==> config.mk <==
export PLATFORM = ihp-sg13g2
export DESIGN_NAME = mm_reg_arb
export DESIGN_NICKNAME = d
export VERILOG_FILES = /design/src/rtl/mm_reg_arb.sv
export SDC_FILE = /design/constraint.sdc
export NUM_CORES = 1
export LEC_CHECK = 0
export ABC_AREA = 1
export BUFFER_PORTS_ARGS = -buffer_cell sg13g2_buf_2
export CAP_MARGIN = 5
export CORE_MARGIN = 20
export CORE_UTILIZATION = 50
export CTS_CLUSTER_DIAMETER = 50
export DETAILED_ROUTE_END_ITERATION = 10
export PLACE_DENSITY = 0.77
export SETUP_SLACK_MARGIN = 0.4
export SLEW_MARGIN = 15
export SYNTH_ARGS = -nofsm -noshare
export SYNTH_HDL_FRONTEND = slang
export SYNTH_SLANG_ARGS = --single-unit
==> constraint.sdc <==
create_clock -name clk -period 1.12 [get_ports clk]
set_input_delay 0.056 -clock clk [delete_from_list [all_inputs] [get_ports clk]]
set_output_delay 0.056 -clock clk [all_outputs]
set_load 0.03 [all_outputs]
==> src/rtl/mm_reg_arb.sv <==
// Two-master arbiter in front of a single register-mapped peripheral.
// Reads and writes run on separate, identical channels, so a read and a write
// can be in flight at the same time.
//
// Handshake on every master port: the master raises stb with its fields and holds
// them unchanged until ack. ack (and err on timeout) is a one-cycle pulse, and read
// data is meaningful only in that cycle. A master's strobe is not looked at in its
// own ack cycle, so it has that cycle to drop the request. Toward the peripheral,
// s_*_stb is a one-cycle pulse. The peripheral answers with a one-cycle s_*_ack, and
// an ack that arrives while the channel is not waiting is ignored.

// One channel: round-robin grant, one-cycle issue, then wait for the ack or a timeout.
module mm_reg_arb_ch #(
  parameter int TIMEOUT = 15,
  parameter int CW      = 4
) (
  input  logic       clk,
  input  logic       reset_n,
  input  logic       sync_reset,
  input  logic [1:0] req,        // requests, already masked in the requester's ack cycle
  input  logic       s_ack,
  output logic       load,       // grant this cycle, so the caller captures the fields
  output logic       load_sel,   // which master is granted when load is high
  output logic       s_stb,
  output logic [1:0] done,       // completion for master N; the caller registers it
  output logic [1:0] fail,       // completion caused by a timeout
  output logic [1:0] state_dbg
);
  typedef enum logic [1:0] {ST_IDLE = 2'd0, ST_ISSUE = 2'd1, ST_WAIT = 2'd2} state_t;

  localparam logic [CW-1:0] TO_LIMIT = CW'(TIMEOUT);

  state_t          state_q, state_d;
  logic            gnt_q, gnt_d;
  logic            lg_q, lg_d;
  logic [CW-1:0]   cnt_q, cnt_d, cnt_inc;
  logic            s_stb_q, s_stb_d;

  // Next-state logic: grant in IDLE, pulse the strobe in ISSUE, wait for ack or timeout in WAIT.
  always_comb begin
    state_d  = state_q;
    gnt_d    = gnt_q;
    lg_d     = lg_q;
    cnt_d    = cnt_q;
    s_stb_d  = 1'b0;
    load     = 1'b0;
    load_sel = 1'b0;
    done     = 2'b00;
    fail     = 2'b00;
    cnt_inc  = cnt_q + CW'(1);
    case (state_q)
      ST_IDLE: begin
        if (|req) begin
          load     = 1'b1;
          // On a tie, the master that was not granted last wins.
          load_sel = (req == 2'b11) ? ~lg_q : req[1];
          gnt_d    = load_sel;
          lg_d     = load_sel;
          s_stb_d  = 1'b1;
          state_d  = ST_ISSUE;
        end
      end
      ST_ISSUE: begin
        cnt_d   = '0;
        state_d = ST_WAIT;
      end
      ST_WAIT: begin
        if (s_ack) begin
          done[gnt_q] = 1'b1;
          state_d     = ST_IDLE;
        end else if (cnt_inc == TO_LIMIT) begin
          done[gnt_q] = 1'b1;
          fail[gnt_q] = 1'b1;
          state_d     = ST_IDLE;
        end else begin
          cnt_d = cnt_inc;
        end
      end
      default: state_d = ST_IDLE;
    endcase
    if (sync_reset) begin
      state_d = ST_IDLE;
      gnt_d   = 1'b0;
      lg_d    = 1'b1;
      cnt_d   = '0;
      s_stb_d = 1'b0;
      load    = 1'b0;
      done    = 2'b00;
      fail    = 2'b00;
    end
  end

  // Channel state registers.
  always_ff @(posedge clk or negedge reset_n) begin
    if (!reset_n) begin
      state_q <= ST_IDLE;
      gnt_q   <= 1'b0;
      lg_q    <= 1'b1;
      cnt_q   <= '0;
      s_stb_q <= 1'b0;
    end else begin
      state_q <= state_d;
      gnt_q   <= gnt_d;
      lg_q    <= lg_d;
      cnt_q   <= cnt_d;
      s_stb_q <= s_stb_d;
    end
  end

  assign s_stb     = s_stb_q;
  assign state_dbg = state_q;
endmodule

// Top level: two channels plus the registered master and peripheral fields.
module mm_reg_arb #(
  parameter int ADDR_BITS = 8,
  parameter int DATA_BITS = 32,
  parameter int TIMEOUT   = 15
) (
  input  logic                   clk,
  input  logic                   reset_n,
  input  logic                   sync_reset,
  input  logic                   m0_rd_stb,
  input  logic [ADDR_BITS-1:0]   m0_rd_adr,
  output logic [DATA_BITS-1:0]   m0_rd_dat,
  output logic                   m0_rd_ack,
  input  logic                   m0_wr_stb,
  input  logic [DATA_BITS/8-1:0] m0_wr_sel,
  input  logic [ADDR_BITS-1:0]   m0_wr_adr,
  input  logic [DATA_BITS-1:0]   m0_wr_dat,
  output logic                   m0_wr_ack,
  output logic                   m0_err,
  input  logic                   m1_rd_stb,
  input  logic [ADDR_BITS-1:0]   m1_rd_adr,
  output logic [DATA_BITS-1:0]   m1_rd_dat,
  output logic                   m1_rd_ack,
  input  logic                   m1_wr_stb,
  input  logic [DATA_BITS/8-1:0] m1_wr_sel,
  input  logic [ADDR_BITS-1:0]   m1_wr_adr,
  input  logic [DATA_BITS-1:0]   m1_wr_dat,
  output logic                   m1_wr_ack,
  output logic                   m1_err,
  output logic                   s_rd_stb,
  output logic [ADDR_BITS-1:0]   s_rd_adr,
  input  logic [DATA_BITS-1:0]   s_rd_dat,
  input  logic                   s_rd_ack,
  output logic                   s_wr_stb,
  output logic                   s_wr_we,
  output logic [DATA_BITS/8-1:0] s_wr_sel,
  output logic [ADDR_BITS-1:0]   s_wr_adr,
  output logic [DATA_BITS-1:0]   s_wr_dat,
  input  logic                   s_wr_ack,
  output logic [1:0]             rd_state_dbg,
  output logic [1:0]             wr_state_dbg
);
  localparam int SEL_BITS = DATA_BITS / 8;
  localparam int CW       = $clog2(TIMEOUT + 1);

  logic [1:0]           rd_req, wr_req, rd_done, wr_done, rd_fail, wr_fail;
  logic                 rd_load, rd_load_sel, wr_load, wr_load_sel;
  logic [1:0]           rd_ack_q, rd_ack_d, wr_ack_q, wr_ack_d, err_q, err_d;
  logic [DATA_BITS-1:0] rd_dat0_q, rd_dat0_d, rd_dat1_q, rd_dat1_d;
  logic [ADDR_BITS-1:0] s_rd_adr_q, s_rd_adr_d, s_wr_adr_q, s_wr_adr_d;
  logic [SEL_BITS-1:0]  s_wr_sel_q, s_wr_sel_d;
  logic [DATA_BITS-1:0] s_wr_dat_q, s_wr_dat_d;

  // A master's strobe is still high in its own ack cycle, so it is masked there.
  assign rd_req = {m1_rd_stb & ~rd_ack_q[1], m0_rd_stb & ~rd_ack_q[0]};
  assign wr_req = {m1_wr_stb & ~wr_ack_q[1], m0_wr_stb & ~wr_ack_q[0]};

  mm_reg_arb_ch #(.TIMEOUT(TIMEOUT), .CW(CW)) u_rd_ch (
    .clk(clk), .reset_n(reset_n), .sync_reset(sync_reset), .req(rd_req), .s_ack(s_rd_ack),
    .load(rd_load), .load_sel(rd_load_sel), .s_stb(s_rd_stb), .done(rd_done),
    .fail(rd_fail), .state_dbg(rd_state_dbg)
  );

  mm_reg_arb_ch #(.TIMEOUT(TIMEOUT), .CW(CW)) u_wr_ch (
    .clk(clk), .reset_n(reset_n), .sync_reset(sync_reset), .req(wr_req), .s_ack(s_wr_ack),
    .load(wr_load), .load_sel(wr_load_sel), .s_stb(s_wr_stb), .done(wr_done),
    .fail(wr_fail), .state_dbg(wr_state_dbg)
  );

  // Register the master responses and capture the granted master's fields toward the peripheral.
  always_comb begin
    rd_ack_d   = rd_done;
    wr_ack_d   = wr_done;
    err_d      = rd_fail | wr_fail;
    rd_dat0_d  = (rd_done[0] & ~rd_fail[0]) ? s_rd_dat : '0;
    rd_dat1_d  = (rd_done[1] & ~rd_fail[1]) ? s_rd_dat : '0;
    s_rd_adr_d = s_rd_adr_q;
    s_wr_adr_d = s_wr_adr_q;
    s_wr_sel_d = s_wr_sel_q;
    s_wr_dat_d = s_wr_dat_q;
    if (rd_load) begin
      s_rd_adr_d = rd_load_sel ? m1_rd_adr : m0_rd_adr;
    end
    if (wr_load) begin
      s_wr_adr_d = wr_load_sel ? m1_wr_adr : m0_wr_adr;
      s_wr_sel_d = wr_load_sel ? m1_wr_sel : m0_wr_sel;
      s_wr_dat_d = wr_load_sel ? m1_wr_dat : m0_wr_dat;
    end
    if (sync_reset) begin
      rd_ack_d   = 2'b00;
      wr_ack_d   = 2'b00;
      err_d      = 2'b00;
      rd_dat0_d  = '0;
      rd_dat1_d  = '0;
      s_rd_adr_d = '0;
      s_wr_adr_d = '0;
      s_wr_sel_d = '0;
      s_wr_dat_d = '0;
    end
  end

  // Output registers.
  always_ff @(posedge clk or negedge reset_n) begin
    if (!reset_n) begin
      rd_ack_q   <= 2'b00;
      wr_ack_q   <= 2'b00;
      err_q      <= 2'b00;
      rd_dat0_q  <= '0;
      rd_dat1_q  <= '0;
      s_rd_adr_q <= '0;
      s_wr_adr_q <= '0;
      s_wr_sel_q <= '0;
      s_wr_dat_q <= '0;
    end else begin
      rd_ack_q   <= rd_ack_d;
      wr_ack_q   <= wr_ack_d;
      err_q      <= err_d;
      rd_dat0_q  <= rd_dat0_d;
      rd_dat1_q  <= rd_dat1_d;
      s_rd_adr_q <= s_rd_adr_d;
      s_wr_adr_q <= s_wr_adr_d;
      s_wr_sel_q <= s_wr_sel_d;
      s_wr_dat_q <= s_wr_dat_d;
    end
  end

  assign m0_rd_ack = rd_ack_q[0];
  assign m1_rd_ack = rd_ack_q[1];
  assign m0_wr_ack = wr_ack_q[0];
  assign m1_wr_ack = wr_ack_q[1];
  assign m0_err    = err_q[0];
  assign m1_err    = err_q[1];
  assign m0_rd_dat = rd_dat0_q;
  assign m1_rd_dat = rd_dat1_q;
  assign s_rd_adr  = s_rd_adr_q;
  assign s_wr_we   = s_wr_stb;
  assign s_wr_adr  = s_wr_adr_q;
  assign s_wr_sel  = s_wr_sel_q;
  assign s_wr_dat  = s_wr_dat_q;
endmodule

==> ihp-sg13g2_excerpts/config.mk <==
# Excerpt of ihp-sg13g2/config.mk
# The design's config.mk overrides what is set with ?=.
export DONT_USE_CELLS += \
sg13g2_lgcp_1 \
sg13g2_sighold \
sg13g2_slgcp_1 \
sg13g2_dfrbp_2
export IO_PLACER_V ?= Metal2
export IO_PLACER_H ?= Metal3
export CORE_MARGIN ?= 17.5
export PLACE_DENSITY ?= 0.65
export MIN_ROUTING_LAYER    ?= Metal2
export MAX_ROUTING_LAYER    ?= Metal5
==> ihp-sg13g2_excerpts/tech.lef <==
# Excerpt of ihp-sg13g2/lef/sg13g2_tech.lef
LAYER Metal1
  TYPE ROUTING ;
  DIRECTION HORIZONTAL ;
  PITCH 0.42 ;
  WIDTH 0.16 ;
END Metal1
LAYER Metal2
  TYPE ROUTING ;
  DIRECTION VERTICAL ;
  PITCH 0.48 ;
  WIDTH 0.20 ;
END Metal2
LAYER Metal3
  TYPE ROUTING ;
  DIRECTION HORIZONTAL ;
  PITCH 0.42 ;
  WIDTH 0.20 ;
END Metal3
LAYER Metal4
  TYPE ROUTING ;
  DIRECTION VERTICAL ;
  PITCH 0.48 ;
  WIDTH 0.20 ;
END Metal4
LAYER Metal5
  TYPE ROUTING ;
  DIRECTION HORIZONTAL ;
  PITCH 0.42 ;
  WIDTH 0.20 ;
END Metal5
# Excerpt of ihp-sg13g2/lef/sg13g2_stdcell.lef
SITE CoreSite
  CLASS CORE ;
  SIZE 0.48 BY 3.78 ;
END CoreSite
==> ihp-sg13g2_excerpts/setRC.tcl <==
# Excerpt of ihp-sg13g2/setRC.tcl
# Resistance in kohm and capacitance in pF, per um of wire. Final timing uses extracted values instead.
set_layer_rc -layer Metal2 -resistance 2.53519E-03 -capacitance 1.69121E-04
set_layer_rc -layer Metal3 -resistance 1.54329E-03 -capacitance 1.82832E-04
set_layer_rc -layer Metal4 -resistance 6.31424E-04 -capacitance 1.66454E-04
set_layer_rc -layer Metal5 -resistance 6.84051E-04 -capacitance 8.57431E-05
set_wire_rc -signal -resistance 2.07259E-03 -capacitance 1.73072E-04
set_wire_rc -clock -resistance 2.48603E-03 -capacitance 1.44812E-04
==> ihp-sg13g2_excerpts/cells.lib <==
/* Excerpt of the cell library that the flow read, with its values unchanged. Cells: for some kinds
   of gate, the type with the most total area after synthesis (run 1). It also covers part of the
   worst setup path after synthesis (run 1). Delay tables are given for some arcs of that path. The
   other tables are samples, cut to their first index points. Everything else is left out. */
/* ihp-sg13g2/lib/sg13g2_stdcell_typ_1p20V_25C.lib */
library (sg13g2_stdcell_typ_1p20V_25C) {
  delay_model : table_lookup;
  capacitive_load_unit (1,pf);
  leakage_power_unit : "1pW";
  time_unit : "1ns";
  voltage_unit : "1V";
  nom_temperature : 25;
  nom_voltage : 1.2;
  operating_conditions (sg13g2_stdcell_typ_1p20V_25C) {
    process : 1;
    temperature : 25;
    voltage : 1.2;
  }
  lu_table_template (TIMING_DELAY_7x7ds1) {
    variable_1 : input_net_transition;
    variable_2 : total_output_net_capacitance;
  }
  power_lut_template (passive_POWER_7x1ds1) {
    variable_1 : input_transition_time;
  }
  cell (sg13g2_buf_8) {
    area : 23.5872;
    pin (X) {
      direction : "output";
      function : "A";
      timing () {
        related_pin : "A";
        timing_sense : positive_unate;
        timing_type : combinational;
        cell_fall (TIMING_DELAY_7x7ds1) {
          index_1 ("0.0186, 0.0966, 0.174, 0.3294, 0.6408, 1.263, 2.5074");
          index_2 ("0.001, 0.1872, 0.312, 0.5184, 0.864, 1.44, 2.4");
          values ( \
            "0.0630408, 0.128584, 0.164302, 0.222447, 0.319423, 0.480942, 0.749679", \
            "0.100198, 0.166951, 0.202729, 0.260967, 0.357986, 0.519298, 0.787991", \
            "0.124937, 0.193854, 0.229647, 0.287936, 0.384826, 0.546217, 0.814808", \
            "0.160674, 0.234479, 0.270332, 0.328381, 0.425315, 0.58644, 0.855168", \
            "0.209615, 0.292884, 0.329405, 0.386781, 0.483137, 0.643491, 0.912004", \
            "0.270826, 0.368124, 0.405768, 0.465241, 0.5607, 0.720198, 0.98756", \
            "0.347584, 0.465706, 0.509064, 0.569767, 0.666411, 0.82741, 1.09411" \
          );
        }
      }
    }
    pin (A) {
      direction : "input";
      capacitance : 0.00856578;
    }
  }
  cell (sg13g2_dfrbpq_1) {
    area : 48.9888;
    cell_leakage_power : 510.516;
    pin (Q) {
      direction : "output";
      function : "IQ";
    }
    pin (CLK) {
      direction : "input";
      capacitance : 0.00276968;
      internal_power () {
        rise_power (passive_POWER_7x1ds1) {
          index_1 ("0.0186, 0.0966, 0.174");
          values ( \
            "0.0110468, 0.0106605, 0.0106869" \
          );
        }
      }
    }
    pin (D) {
      direction : "input";
      capacitance : 0.00141962;
    }
    pin (RESET_B) {
      direction : "input";
      capacitance : 0.00508666;
    }
    ff (IQ,IQN) {
      clear : "RESET_B'";
      clocked_on : "CLK";
      next_state : "D";
    }
  }
  cell (sg13g2_inv_2) {
    area : 7.2576;
    pin (Y) {
      direction : "output";
      function : "!(A)";
      timing () {
        related_pin : "A";
        timing_sense : negative_unate;
        timing_type : combinational;
        cell_fall (TIMING_DELAY_7x7ds1) {
          index_1 ("0.0186, 0.0966, 0.174, 0.3294, 0.6408, 1.263, 2.5074");
          index_2 ("0.001, 0.0468, 0.078, 0.1296, 0.216, 0.36, 0.6");
          values ( \
            "0.0173028, 0.0716669, 0.106156, 0.163123, 0.258475, 0.417396, 0.68226", \
            "0.0342181, 0.117249, 0.15504, 0.213225, 0.308645, 0.46743, 0.732307", \
            "0.0429622, 0.15119, 0.195612, 0.259395, 0.357625, 0.516723, 0.781222", \
            "0.0539328, 0.201876, 0.259013, 0.336465, 0.4471, 0.613105, 0.878538", \
            "0.0687964, 0.27678, 0.354385, 0.456963, 0.594909, 0.787725, 1.07158", \
            "0.0883517, 0.380479, 0.491683, 0.632519, 0.819937, 1.06572, 1.40555", \
            "0.113438, 0.515765, 0.676644, 0.88139, 1.14059, 1.48104, 1.92428" \
          );
        }
      }
    }
    pin (A) {
      direction : "input";
      capacitance : 0.00567488;
    }
  }
  cell (sg13g2_nand2_1) {
    area : 7.2576;
    cell_leakage_power : 81.2456;
    pin (Y) {
      direction : "output";
      function : "!(A*B)";
    }
    pin (A) {
      direction : "input";
      capacitance : 0.00288593;
    }
    pin (B) {
      direction : "input";
      capacitance : 0.00297812;
    }
  }
  cell (sg13g2_nand2b_2) {
    area : 14.5152;
    pin (Y) {
      direction : "output";
      function : "!(!A_N*B)";
      timing () {
        related_pin : "B";
        timing_sense : negative_unate;
        timing_type : combinational;
        cell_rise (TIMING_DELAY_7x7ds1) {
          index_1 ("0.0186, 0.0966, 0.174, 0.3294, 0.6408, 1.263, 2.5074");
          index_2 ("0.001, 0.0468, 0.078, 0.1296, 0.216, 0.36, 0.6");
          values ( \
            "0.0202435, 0.0865096, 0.129812, 0.201265, 0.320846, 0.520404, 0.852267", \
            "0.0386663, 0.129232, 0.174052, 0.245891, 0.36561, 0.564777, 0.897035", \
            "0.0476274, 0.162803, 0.213004, 0.287592, 0.407751, 0.60722, 0.939566", \
            "0.0583071, 0.215122, 0.278341, 0.36516, 0.493253, 0.695358, 1.02753", \
            "0.0696699, 0.29076, 0.37596, 0.489502, 0.644076, 0.865425, 1.2064", \
            "0.0788589, 0.387043, 0.50979, 0.664964, 0.869806, 1.14435, 1.532", \
            "0.0788599, 0.503476, 0.67855, 0.903463, 1.19085, 1.56368, 2.05773" \
          );
        }
      }
    }
    pin (A_N) {
      direction : "input";
      capacitance : 0.00219968;
    }
    pin (B) {
      direction : "input";
      capacitance : 0.00561566;
    }
  }
  cell (sg13g2_nor2_2) {
    area : 10.8864;
    cell_leakage_power : 165.861;
    pin (Y) {
      direction : "output";
      function : "!(A+B)";
    }
    pin (A) {
      direction : "input";
      capacitance : 0.00580332;
    }
    pin (B) {
      direction : "input";
      capacitance : 0.00560432;
    }
  }
}
# Cells and area after synthesis (run 1), for the excerpt's cell types
# synth_cells_by_type
cell	n	area_um2
dfrbpq_1	140	6858.4
nand2_1	140	1016.1
nor2_2	68	740.3
nand2b_2	41	595.1
buf_8	19	448.2
inv_2	2	14.5
types not in the excerpt (21)	303	2670.8
total	713	12343.4

# Slew, load and delay along the worst setup path after synthesis (run 1)
# Ideal clock, no wire load.
# synth_path_start
path_kind	register to register
launch_clk_at_ns	0.0000
# synth_arcs
cell	pins	edge_in_out	input_transition_ns	fanout	load_pF	cell_delay_ns
dfrbpq_1	CLK -> Q	rise -> rise	0.0000	2	0.0358	0.2468
inv_2	A -> Y	rise -> fall	0.1527	2	0.0060	0.0515
nand3_1	B -> Y	fall -> rise	0.0366	1	0.0039	0.0445
buf_4	A -> X	rise -> rise	0.0359	10	0.0266	0.1011
nand3_1	A -> Y	rise -> fall	0.0440	1	0.0084	0.0986
buf_8	A -> X	fall -> fall	0.0960	8	0.0787	0.1278
buf_16	A -> X	fall -> fall	0.0465	10	0.0552	0.0861
nand2b_2	B -> Y	fall -> rise	0.0271	1	0.0029	0.0251
nand3_1	A -> Y	rise -> fall	0.0237	1	0.0028	0.0569
nand2_1	A -> Y	fall -> rise	0.0518	1	0.0014	0.0330
# synth_path_end
arrival_ns	0.8714
t_required_ns	1.0029
setup_slack_ns	0.1315

==> results.sh, run 1 <==
export IMPL_status="aborted with a tool error"
export IMPL_lastStage="global routing (5_1_grt)"
export IMPL_tool_error="[ERROR DPL-0038] Utilization greater than 100%, impossible to legalize"
export IMPL_synth_seq_cells=140
export IMPL_hpwlAfterDp_mm=23.4
export IMPL_cts_made_buffers=49
export IMPL_ys_seq_area_share_pct=55.6
export IMPL_synth_comb_area_leader="simple AND/OR/NAND/NOR gates"
export IMPL_syn_inst=713
export IMPL_synth_area_top_cells="dfrbpq_1 (56%), nand2_1 (8.2%), nor2_2 (6.0%), nand2b_2 (4.8%), inv_1 (4.2%)"
export IMPL_synth_area_mm2=0.0123
export IMPL_ctsHtreeMaxLevel=5
export IMPL_place_inst=1045
export IMPL_yosysTopAreaCellShare_pct=55.6
export IMPL_cts_buffer_depth=3
export IMPL_worst_path_end_type="register data pin"
export IMPL_dp_slack_ps=56.0
export IMPL_synth_xor_area_share_pct=0.118
export IMPL_synthSimpleGateAreaFrac_pct=30.7
export IMPL_die_w_um=197
export IMPL_syn_num_nets=858
export IMPL_fp_dieH_um=197
export IMPL_cts_sinks=140
export IMPL_post_synth_cell_area_avg_um2=17.3
export IMPL_yosysTopAreaCell="dfrbpq_1"
export IMPL_synth_cell_types=27
export IMPL_initial_core_util_pct=52.0
export IMPL_fp_row_count=40
export IMPL_yosys_warnings=1
export IMPL_postGrtWorstEndpoint="s_wr_adr[5]$_DFFE_PN0P_/D"
export IMPL_clockRootBuffer="buf_8"
export IMPL_io_pins=274
export IMPL_place_congestion=0.581
export IMPL_grt_max_degree=17
export IMPL_synth_compound_area_share_pct=2.28
export IMPL_synthMuxAreaShare_pct=0
export IMPL_port_buffer_count=273
cell usage after synthesis (all sizes together):
library cell	count
dfrbpq	140
nor2	92
nor3	6
buf	41
xor2	1
a21o	1
nand3	53
nand3b	1
inv	99
nand2b	57
nand4	44
nor2b	3
nand2	146
a21oi	13
o21ai	16
kinds of logic after synthesis:
family                 count (synthesis)
buffers and inverters                140
flip-flops                           140
AND/OR/NAND/NOR                      402
XOR/XNOR                               1
AO/OA/AOI/OAI                         30
per-stage QoR:
stage / area (um^2) / hold WS [ps]
floorplan: 12500 / 153
global placement: 15000 / 222
detailed placement: 15000 / 225
CTS: 22300 / -130
timing repair:
| item | 4_1_cts |
|---|---|
| pin swaps | 44 |
| endpoints found under the hold margin | 133 |
| resized for setup | 476 |
| endpoints found under the setup margin | 266 |
| setup buffers | 78 |
| hold buffers | 133 |
==> inputs of run 2 (changes only) <==
Settings changed: CORE_UTILIZATION 50 to 35, CTS_CLUSTER_DIAMETER 50 to default, PLACE_DENSITY 0.77 to default, PLACE_DENSITY_LB_ADDON from default to 0.15, SETUP_SLACK_MARGIN 0.4 to default.
==> run 2 against run 1 <==
The flow now finishes, with violations (max-fanout violations). Synthesized cell count did not move. Synthesized area did not move.
==> results.sh, run 2 <==
export IMPL_cp_max_fo=8
export IMPL_fp_row_count=48
export IMPL_synth_cell_types=27
export IMPL_status="complete, but fails checks"
export IMPL_port_buffer_count=273
export IMPL_antenna_found_initial=0
export IMPL_power_frac_seq_pct=47.7
export IMPL_crit_path_end_kind="flip-flop"
export IMPL_cellPowerDensity_mw_per_mm2=816
export IMPL_ir_worst_vdd_mv=27.3
export IMPL_p_int_mw=12.4
export IMPL_pwr_share_clk_pct=39.5
export IMPL_p_leak_nw=1110
export IMPL_yosysTopAreaCellShare_pct=55.6
export IMPL_min_period_over_period_pct=92.8
export IMPL_nWellTaps=0
export IMPL_critical_path_buf_inv_count=3
export IMPL_hold_class="input port to flip-flop"
export IMPL_cts_tree="built"
export IMPL_switchingPower_mw=3.00
export IMPL_required_ps=1380
export IMPL_violations="max-fanout violations"
export IMPL_whs_endpoint="s_wr_dat[28]$_DFFE_PN0P_"
export IMPL_vias=6504
export IMPL_insertion_delay_ps=370
export IMPL_setup_viol=0
export IMPL_layout_common_cells="buf_2 (305), nand2_1 (140), dfrbpq_1 (140)"
export IMPL_yosys_most_used_dff="dfrbpq_1"
export IMPL_fanout_violations=1
export IMPL_grt_max_degree=17
export IMPL_cts_made_buffers=49
export IMPL_final_common_cell="buf_2"
export IMPL_synth_seq_cells=140
export IMPL_finalClockSkew_ps=13.7
export IMPL_reg2reg_slack_ps=80
export IMPL_drtIter0Drc=284
export IMPL_slowest_delay_ps=190
export IMPL_drc=0
export IMPL_syn_num_nets=858
export IMPL_reg2reg_from="u_wr_ch.state_dbg[1]$_DFFE_PN0P_"
export IMPL_clockRootBuffer="buf_8"
export IMPL_grt_busiest_layer="Metal2"
export IMPL_slew_violations=0
export IMPL_diodes=0
export IMPL_timing_slew_headroom_pct=90.2
export IMPL_timing_hold_ws_ps=15.5
export IMPL_swShare_pct=19.5
export IMPL_max_freq_ghz=0.962
export IMPL_power_mw=15.4
export IMPL_yosys_warnings=1
export IMPL_placed_area_mm2=0.0149
export IMPL_final_nets=1390
export IMPL_synth_area_top_cells="dfrbpq_1 (56%), nand2_1 (8.2%), nor2_2 (6.0%), nand2b_2 (4.8%), inv_1 (4.2%)"
export IMPL_finalHoldViolations=0
export IMPL_routed_wl_mm=34.2
export IMPL_rsz0062_at_grt="false"
export IMPL_max_cap_violations=0
export IMPL_grtUsagemetal3_pct=13.9
export IMPL_ctsHtreeMaxLevel=5
export IMPL_grt_pass1_vias=6979
export IMPL_place_congestion=0.588
export IMPL_area_growth_pct=53.0
export IMPL_crit_chain="nor2_2 > buf_2 > nand3_1 > buf_8 > buf_2 > nand2b_2 > nand3_1 > nand2_1"
export IMPL_min_path_cells=5
export IMPL_ant_nets=0
export IMPL_yosysTopAreaCell="dfrbpq_1"
export IMPL_fp_dieH_um=228
export IMPL_critPathKind="flip-flop to flip-flop"
export IMPL_io_pins=274
export IMPL_fin_crit_ps=1040
export IMPL_combPwrFrac_pct=12.7
export IMPL_grt_pass1_wl_mm=50.0
export IMPL_syn_inst=713
export IMPL_synth_area_mm2=0.0123
export IMPL_slowest_stage="dfrbpq_1"
export IMPL_fp_coreArea_mm2=0.0340
export IMPL_cts_buffer_depth=3
export IMPL_cts_sinks=140
export IMPL_die_area_mm2=0.0519
export IMPL_final_area_mm2=0.0189
export IMPL_r2r_end="s_wr_dat[23]$_DFFE_PN0P_"
export IMPL_post_synth_cell_area_avg_um2=17.3
export IMPL_cpLargestDelayFamily="simple AND/OR/NAND/NOR gates"
export IMPL_initial_core_util_pct=36.3
export IMPL_r2r_cells=8
export IMPL_grtUsagemetal2_pct=20.8
export IMPL_viasPerCell=5.18
export IMPL_worst_pin_slew_ps=247
export IMPL_gr_total_overflow=0
export IMPL_critPathArrivalTime_ps=1300
export IMPL_min_from="m1_wr_dat[28]"
export IMPL_hpwlAfterDp_mm=25.2
export IMPL_die_w_um=228
export IMPL_clkTransAtPathRegs_ps=20
export IMPL_start_kind="flip-flop"
export IMPL_grt_total_usage_pct=8.54
export IMPL_metal4_usage_pct=0.213
export IMPL_dr_pass1_iters=7
export IMPL_ys_seq_area_share_pct=55.6
export IMPL_synth_common_cells="dfrbpq_1 (140), nand2_1 (140), inv_1 (95)"
export IMPL_detail_route_wl_per_cell_um=27.3
export IMPL_layout_drive_gt1_share_pct=39.4
==> run 2: cell counts after synthesis <==
No cell type changed its count.
==> run 2: logic make-up after synthesis <==
family / share of synthesized area (%)
and+or+nand+nor: 30.7
DFF: 55.6
buffers and inverters: 11.3
AOI/OAI and AO/OA: 2.28
xor gates and xnor gates: 0.118
==> run 2: layout make-up <==
type	count	area, um^2
clock buffers	49	1500
clock inverters	12	65.3
fillers	1862	15100
inverters	99	561
multi-input cells	433	4090
flip-flops and latches	140	6860
repair buffers	522	5800
==> run 2: what timing repair did <==
| item | CTS | global route |
|---|---|---|
| hold buffers | 137 | 2 |
| endpoints found under the setup margin | 9 | 38 |
| resized for setup | 1 | 13 |
| setup buffers | 0 | 6 |
| pin swaps | 1 | 3 |
| endpoints found under the hold margin | 132 | 2 |
==> run 2: worst max path at each step <==
stage	cells past startpoint	slack (ps)	to	start
finish	8	80	s_wr_dat[23]$_DFFE_PN0P_	u_wr_ch.state_dbg[1]$_DFFE_PN0P_
global route	8	0.6	s_wr_dat[5]$_DFFE_PN0P_	u_wr_ch.state_dbg[1]$_DFFE_PN0P_
CTS	8	7	s_wr_dat[5]$_DFFE_PN0P_	wr_ack_q[0]$_DFF_PN0_
detailed placement	9	-50	s_wr_dat[7]$_DFFE_PN0P_	wr_ack_q[0]$_DFF_PN0_
global placement	8	20	s_wr_dat[31]$_DFFE_PN0P_	wr_ack_q[0]$_DFF_PN0_
floorplan	9	130	s_wr_adr[0]$_DFFE_PN0P_	wr_ack_q[0]$_DFF_PN0_
==> run 2: layer usage <==
| metal | share of wire (%) | wire length [um] |
|---|---|---|
| Metal2 | 53 | 18100 |
| Metal3 | 45 | 15500 |
| Metal4 | 1.8 | 616 |
| Metal5 | 0.088 | 30 |
==> run 2: per-stage QoR <==
stage	setup TNS, ps	utilization (%)	worst slack (ps)	cells
floorplan	0	-	132	713
global placement	0	43.9	19.4	1048
detailed placement	-259	44.0	-48.5	1049
CTS	0	55.2	7.32	1247
global route	0	55.6	0.580	1255
finish	0	55.6	80.6	1255
==> run 2: power groups by stage <==
stage | logic (mW) | registers (mW) | clock network (mW)
CTS | 1.93 | 7.36 | 6.17
global route | 2.12 | 7.38 | 6.43
detailed placement | 1.62 | 7.41 | 0
finish | 1.96 | 7.35 | 6.09
floorplan | 0.782 | 7.64 | 0
global placement | 1.63 | 7.41 | 0
==> run 2: worst min-delay path, stage by stage <==
cell and delay, ps:
buf_2 50, inv_1 30, nand4_1 40, nand3_1 90, nand2_1 40
Note: power is estimated with default switching activity, not from simulation.
==> inputs of run 3 (changes only) <==
Settings changed: REMOVE_ABC_BUFFERS from default to 1.
==> run 3 against run 2 <==
The flow still finishes with violations (max-fanout violations). Wire length decreased by 1.7%. Via count decreased by 0.78%. Die area unchanged. Cell count decreased by 0.64%. Highest routed layer is now Metal4.
==> results.sh, run 3 (synthesis gave the netlist of run 2 again) <==
export IMPL_grt_total_usage_pct=8.49
export IMPL_power_frac_seq_pct=47.7
export IMPL_finalSetupTns_ps=0
export IMPL_cp_max_fo=8
export IMPL_finalClockSkew_ps=5.99
export IMPL_fin_crit_ps=1050
export IMPL_grt_max_degree=17
export IMPL_crit_top_cell="nor2_2"
export IMPL_required_ps=1360
export IMPL_status="complete, but fails checks"
export IMPL_setup_viol=0
export IMPL_grt_pass1_wl_mm=50.0
export IMPL_fp_row_count=48
export IMPL_critical_path_buf_inv_count=2
export IMPL_r2r_cells=7
export IMPL_ir_worst_vdd_mv=11.3
export IMPL_critPathKind="flip-flop to flip-flop"
export IMPL_hpwlAfterDp_mm=24.8
export IMPL_start_kind="flip-flop"
export IMPL_rsz0062_at_grt="false"
export IMPL_area_growth_pct=53.3
export IMPL_io_pins=274
export IMPL_crit_chain="nor2_2 > nand2_2 > nor2_2 > buf_8 > buf_1 > nand3_1 > nand2_1"
export IMPL_clkTransAtPathRegs_ps=20
export IMPL_vias=6453
export IMPL_layout_drive_gt1_share_pct=39.1
export IMPL_cellPowerDensity_mw_per_mm2=815
export IMPL_routed_wl_mm=33.7
export IMPL_switchingPower_mw=3.00
export IMPL_pwr_share_clk_pct=39.4
export IMPL_insertion_delay_ps=360
export IMPL_reg2reg_from="u_wr_ch.state_dbg[1]$_DFFE_PN0P_"
export IMPL_finalHoldViolations=0
export IMPL_crit_path_end_kind="flip-flop"
export IMPL_slowest_stage="dfrbpq_1"
export IMPL_ctsHtreeMaxLevel=5
export IMPL_place_congestion=0.586
export IMPL_timing_slew_headroom_pct=90.8
export IMPL_slowest_delay_ps=190
export IMPL_initial_core_util_pct=36.3
export IMPL_grt_pass1_vias=6972
export IMPL_whs_endpoint="s_wr_sel[2]$_DFFE_PN0P_"
export IMPL_drtIter0Drc=222
export IMPL_p_leak_nw=1110
export IMPL_min_from="m1_wr_sel[2]"
export IMPL_cpLargestDelayFamily="simple AND/OR/NAND/NOR gates"
export IMPL_fp_coreArea_mm2=0.0340
export IMPL_hold_class="input port to flip-flop"
export IMPL_reg2reg_slack_ps=70
export IMPL_nWellTaps=0
export IMPL_cts_buffer_depth=3
export IMPL_die_w_um=228
export IMPL_detail_route_wl_per_cell_um=27.0
export IMPL_diodes=0
export IMPL_layout_common_cells="buf_2 (293), dlygate4sd3_1 (141), nand2_1 (140), dfrbpq_1 (140), inv_1 (107)"
export IMPL_antenna_found_initial=0
export IMPL_clockRootBuffer="buf_8"
export IMPL_drc=0
export IMPL_cts_made_buffers=49
export IMPL_worst_pin_slew_ps=231
export IMPL_viasPerCell=5.17
export IMPL_gr_total_overflow=0
export IMPL_cts_tree="built"
export IMPL_placed_area_mm2=0.0150
export IMPL_dr_pass1_iters=4
export IMPL_ant_nets=0
export IMPL_min_path_cells=5
export IMPL_min_period_over_period_pct=93.3
export IMPL_die_area_mm2=0.0519
export IMPL_r2r_end="s_wr_dat[2]$_DFFE_PN0P_"
export IMPL_final_nets=1382
export IMPL_combPwrFrac_pct=12.9
export IMPL_fanout_violations=1
export IMPL_port_buffer_count=273
export IMPL_max_freq_ghz=0.957
export IMPL_swShare_pct=19.4
export IMPL_final_common_cell="buf_2"
export IMPL_p_int_mw=12.4
export IMPL_final_area_mm2=0.0189
export IMPL_violations="max-fanout violations"
export IMPL_max_cap_violations=0
export IMPL_critPathArrivalTime_ps=1290
export IMPL_slew_violations=0
export IMPL_cts_sinks=140
export IMPL_fp_dieH_um=228
## run 3: power by group through the flow
stage | sequential, mW | combinational [mW] | clock (mW)
final | 7.35 | 2.00 | 6.07
after global routing | 7.38 | 2.15 | 6.40
after CTS | 7.35 | 1.99 | 6.14
after detailed placement | 7.40 | 1.67 | 0
after global placement | 7.40 | 1.67 | 0
after floorplan | 7.65 | 0.577 | 0
## run 3: what timing repair did
item,4_1_cts,5_1_grt
resized for setup,0,4
hold endpoints to repair,130,0
hold buffers,141,0
endpoints found under the setup margin,0,32
setup buffers,0,1
## run 3: final cells by class
cell class / instances / area, um^2
multi-input cells: 433 / 4090
repair buffers: 514 / 5850
clock inverters: 12 / 65.3
fillers: 1833 / 15000
inverters: 99 / 561
flip-flops and latches: 140 / 6860
clock buffers: 49 / 1500
## run 3: how the worst max path moves through the flow
stage,startpoint,endpoint,slack [ps],cells past startpoint
6_report,u_wr_ch.state_dbg[1]$_DFFE_PN0P_,s_wr_dat[2]$_DFFE_PN0P_,70,7
5_1_grt,wr_ack_q[1]$_DFF_PN0_,s_wr_dat[18]$_DFFE_PN0P_,6,7
4_1_cts,wr_ack_q[0]$_DFF_PN0_,s_wr_dat[31]$_DFFE_PN0P_,30,8
3_5_place_dp,wr_ack_q[0]$_DFF_PN0_,s_wr_adr[0]$_DFFE_PN0P_,40,8
3_3_place_gp,wr_ack_q[0]$_DFF_PN0_,s_wr_dat[21]$_DFFE_PN0P_,70,8
2_1_floorplan,u_wr_ch.state_dbg[0]$_DFFE_PN0P_,s_wr_dat[0]$_DFFE_PN0P_,-1780,5
## run 3: layer usage
metal	global-route usage, %	wire (um)	vias up
Metal5	0	0	-
Metal4	0.0765	521	0
Metal3	14.7	16500	88
Metal2	19.7	16600	2951
Metal1	-	-	3414
## run 3: per-stage QoR
| step | cells | util [%] | hold slack [ps] | setup slack (ps) | total power, mW |
|---|---|---|---|---|---|
| 2_1_floorplan | 672 | - | 137 | -1780 | 8.23 |
| 3_3_place_gp | 1044 | 44.2 | 227 | 72.5 | 9.07 |
| 3_5_place_dp | 1044 | 44.2 | 228 | 36.9 | 9.07 |
| 4_1_cts | 1246 | 55.6 | 4.38 | 28.7 | 15.5 |
| 5_1_grt | 1247 | 55.7 | 19.8 | 5.83 | 15.9 |
| 6_report | 1247 | 55.7 | 22.2 | 74.7 | 15.4 |
## run 3: worst reg2reg max path, delay by kind of cell (launching register included)
family,cells,stage delay [ps]
buffers and inverters,2,290
DFF,1,190
and+or+nand+nor,5,460
==> inputs of run 4 (changes only) <==
Clock period 1.12 ns to 1.05 ns, I/O delays scaled along.
==> run 4 against run 3 <==
The run still ends with max-fanout violations unresolved. Fmax is 3.8% higher. Die area stayed put. Wire length is 0.72% lower. Sequential share of layout area is 0.46 points lower. Critical path depth is 1 higher. Core utilization is 0.73 points higher. Setup slack worse by 32 ps. Non-clock buffer count is 14 higher. Cell count is 1.1% higher. Combinational power is 11% higher. Flip-flop and latch count stayed put.
==> results.sh, run 4 (synthesis gave the netlist of run 2 again) <==
export IMPL_status="complete, but fails checks"
export IMPL_violations="max-fanout violations"
export IMPL_layout_drive_gt1_share_pct=40.4
export IMPL_fp_row_count=48
export IMPL_fanout_violations=1
export IMPL_final_common_cell="buf_2"
export IMPL_max_freq_ghz=0.993
export IMPL_cts_made_buffers=49
export IMPL_nWellTaps=0
export IMPL_required_ps=1310
export IMPL_ir_worst_vdd_mv=19.2
export IMPL_insertion_delay_ps=380
export IMPL_timing_slew_headroom_pct=91.1
export IMPL_p_leak_nw=1100
export IMPL_cellPowerDensity_mw_per_mm2=862
export IMPL_routed_wl_mm=33.4
export IMPL_gr_total_overflow=0
export IMPL_min_path_cells=5
export IMPL_crit_path_end_kind="flip-flop"
export IMPL_clkTransAtPathRegs_ps=30
export IMPL_hold_class="input port to flip-flop"
export IMPL_rsz0062_at_grt="false"
export IMPL_viasPerCell=5.07
export IMPL_drtIter0Drc=270
export IMPL_worst_slack_ps=42.9
export IMPL_diodes=0
export IMPL_vias=6398
export IMPL_slowest_stage="dfrbpq_1"
export IMPL_fp_dieH_um=228
export IMPL_finalClockSkew_ps=27.5
export IMPL_max_cap_violations=0
export IMPL_drc=0
export IMPL_reg2reg_slack_ps=40
export IMPL_slowest_delay_ps=210
export IMPL_path_depth=8
export IMPL_slew_violations=0
export IMPL_cts_tree="built"
export IMPL_ctsHtreeMaxLevel=5
export IMPL_critPathArrivalTime_ps=1270
export IMPL_cts_buffer_depth=3
export IMPL_final_area_mm2=0.0192
export IMPL_power_mw=16.5
export IMPL_critPathKind="flip-flop to flip-flop"
export IMPL_r2r_cells=8
export IMPL_final_fill_count=1817
export IMPL_initial_core_util_pct=36.3
export IMPL_setup_viol=0
export IMPL_area_growth_pct=55.4
export IMPL_ant_nets=0
export IMPL_reg2reg_from="u_rd_ch.state_dbg[1]$_DFFE_PN0P_"
export IMPL_hpwlAfterDp_mm=24.7
export IMPL_cp_max_fo=7
export IMPL_layout_common_cells="buf_2 (301), dlygate4sd3_1 (141), nand2_1 (140)"
export IMPL_cts_sinks=140
export IMPL_grt_pass1_vias=7016
export IMPL_utilization_pct=56.5
export IMPL_clockRootBuffer="buf_8"
export IMPL_placed_area_mm2=0.0152
export IMPL_crit_chain="inv_4 > nor2_2 > nand2_2 > nor2b_2 > nand2_2 > buf_1 > buf_1 > nor2_2"
export IMPL_critical_path_buf_inv_count=3
export IMPL_dr_pass1_iters=4
export IMPL_cpLargestDelayFamily="simple AND/OR/NAND/NOR gates"
export IMPL_endpoint="m0_rd_dat[6]$_DFF_PN0_"
export IMPL_die_w_um=228
export IMPL_timing_hold_ws_ps=30.7
export IMPL_antenna_found_initial=0
export IMPL_die_area_mm2=0.0519
export IMPL_worst_pin_slew_ps=223
export IMPL_dp_slack_ps=8.56
export IMPL_place_inst=1054
export IMPL_fp_coreArea_mm2=0.0340
export IMPL_grt_pass1_wl_mm=49.7
export IMPL_grt_total_usage_pct=8.47
export IMPL_start_kind="flip-flop"
export IMPL_fin_crit_ps=1010
export IMPL_min_period_over_period_pct=95.9
export IMPL_grt_max_degree=17
export IMPL_port_buffer_count=273
export IMPL_finalNonFillerCells=1261
export IMPL_r2r_end="m0_rd_dat[6]$_DFF_PN0_"
export IMPL_finalSetupTns_ps=0
export IMPL_detail_route_wl_per_cell_um=26.5
export IMPL_final_nets=1396
export IMPL_worstSetupStartpoint="u_rd_ch.state_dbg[1]$_DFFE_PN0P_"
export IMPL_io_pins=274
export IMPL_finalHoldViolations=0
export IMPL_place_congestion=0.588
## run 4: changes by cell type in the layout (fill, tap and decap cells not counted), sizes merged
cell and delta:
buf +14
## run 4: tightest hold or removal path, stage by stage
cell	delay (ps)
buf_2	50
inv_1	30
nand4_1	40
nand3_1	100
nand2_1	50
## run 4: power by group
group | internal, mW | total [mW] | switching [mW]
clock | 4.55 | 6.50 | 1.95
sequential | 7.70 | 7.82 | 0.129
combinational | 1.07 | 2.21 | 1.14
## run 4: cell type report
class                      count  area (um^2)  area share (%)
inverter                      99          562            2.93
clock inverter                12         65.3           0.341
clock buffer                  49         1500            7.84
multi-input combinational    433         4100            21.4
sequential                   140         6860            35.8
timing repair buffer         528         6090            31.7
## run 4: layer usage
layer   vias to the layer above  track usage (%)  wire (um)
Metal1                     3430                -          -
Metal2                     2897             19.0      16100
Metal3                       71             15.1      16800
Metal4                        0            0.179        470
Metal5                        -                0          0
## run 4: worst min path at each step
stage / from / endpoint / slack (ps)
after floorplan: sync_reset / u_wr_ch.state_dbg[1]$_DFFE_PN0P_ / 130
after global placement: s_rd_dat[0] / m1_rd_dat[0]$_DFF_PN0_ / 220
after detailed placement: s_rd_dat[31] / m1_rd_dat[31]$_DFF_PN0_ / 220
after CTS: m1_wr_adr[3] / s_wr_adr[3]$_DFFE_PN0P_ / 2
after global routing: m1_wr_adr[1] / s_wr_adr[1]$_DFFE_PN0P_ / 50
final: m1_wr_adr[2] / s_wr_adr[2]$_DFFE_PN0P_ / 30
## run 4: timing repair
action,CTS,global route
resized for setup,0,7
setup buffers,0,5
endpoints found under the setup margin,0,15
hold endpoints to repair,131,1
hold buffers,140,1
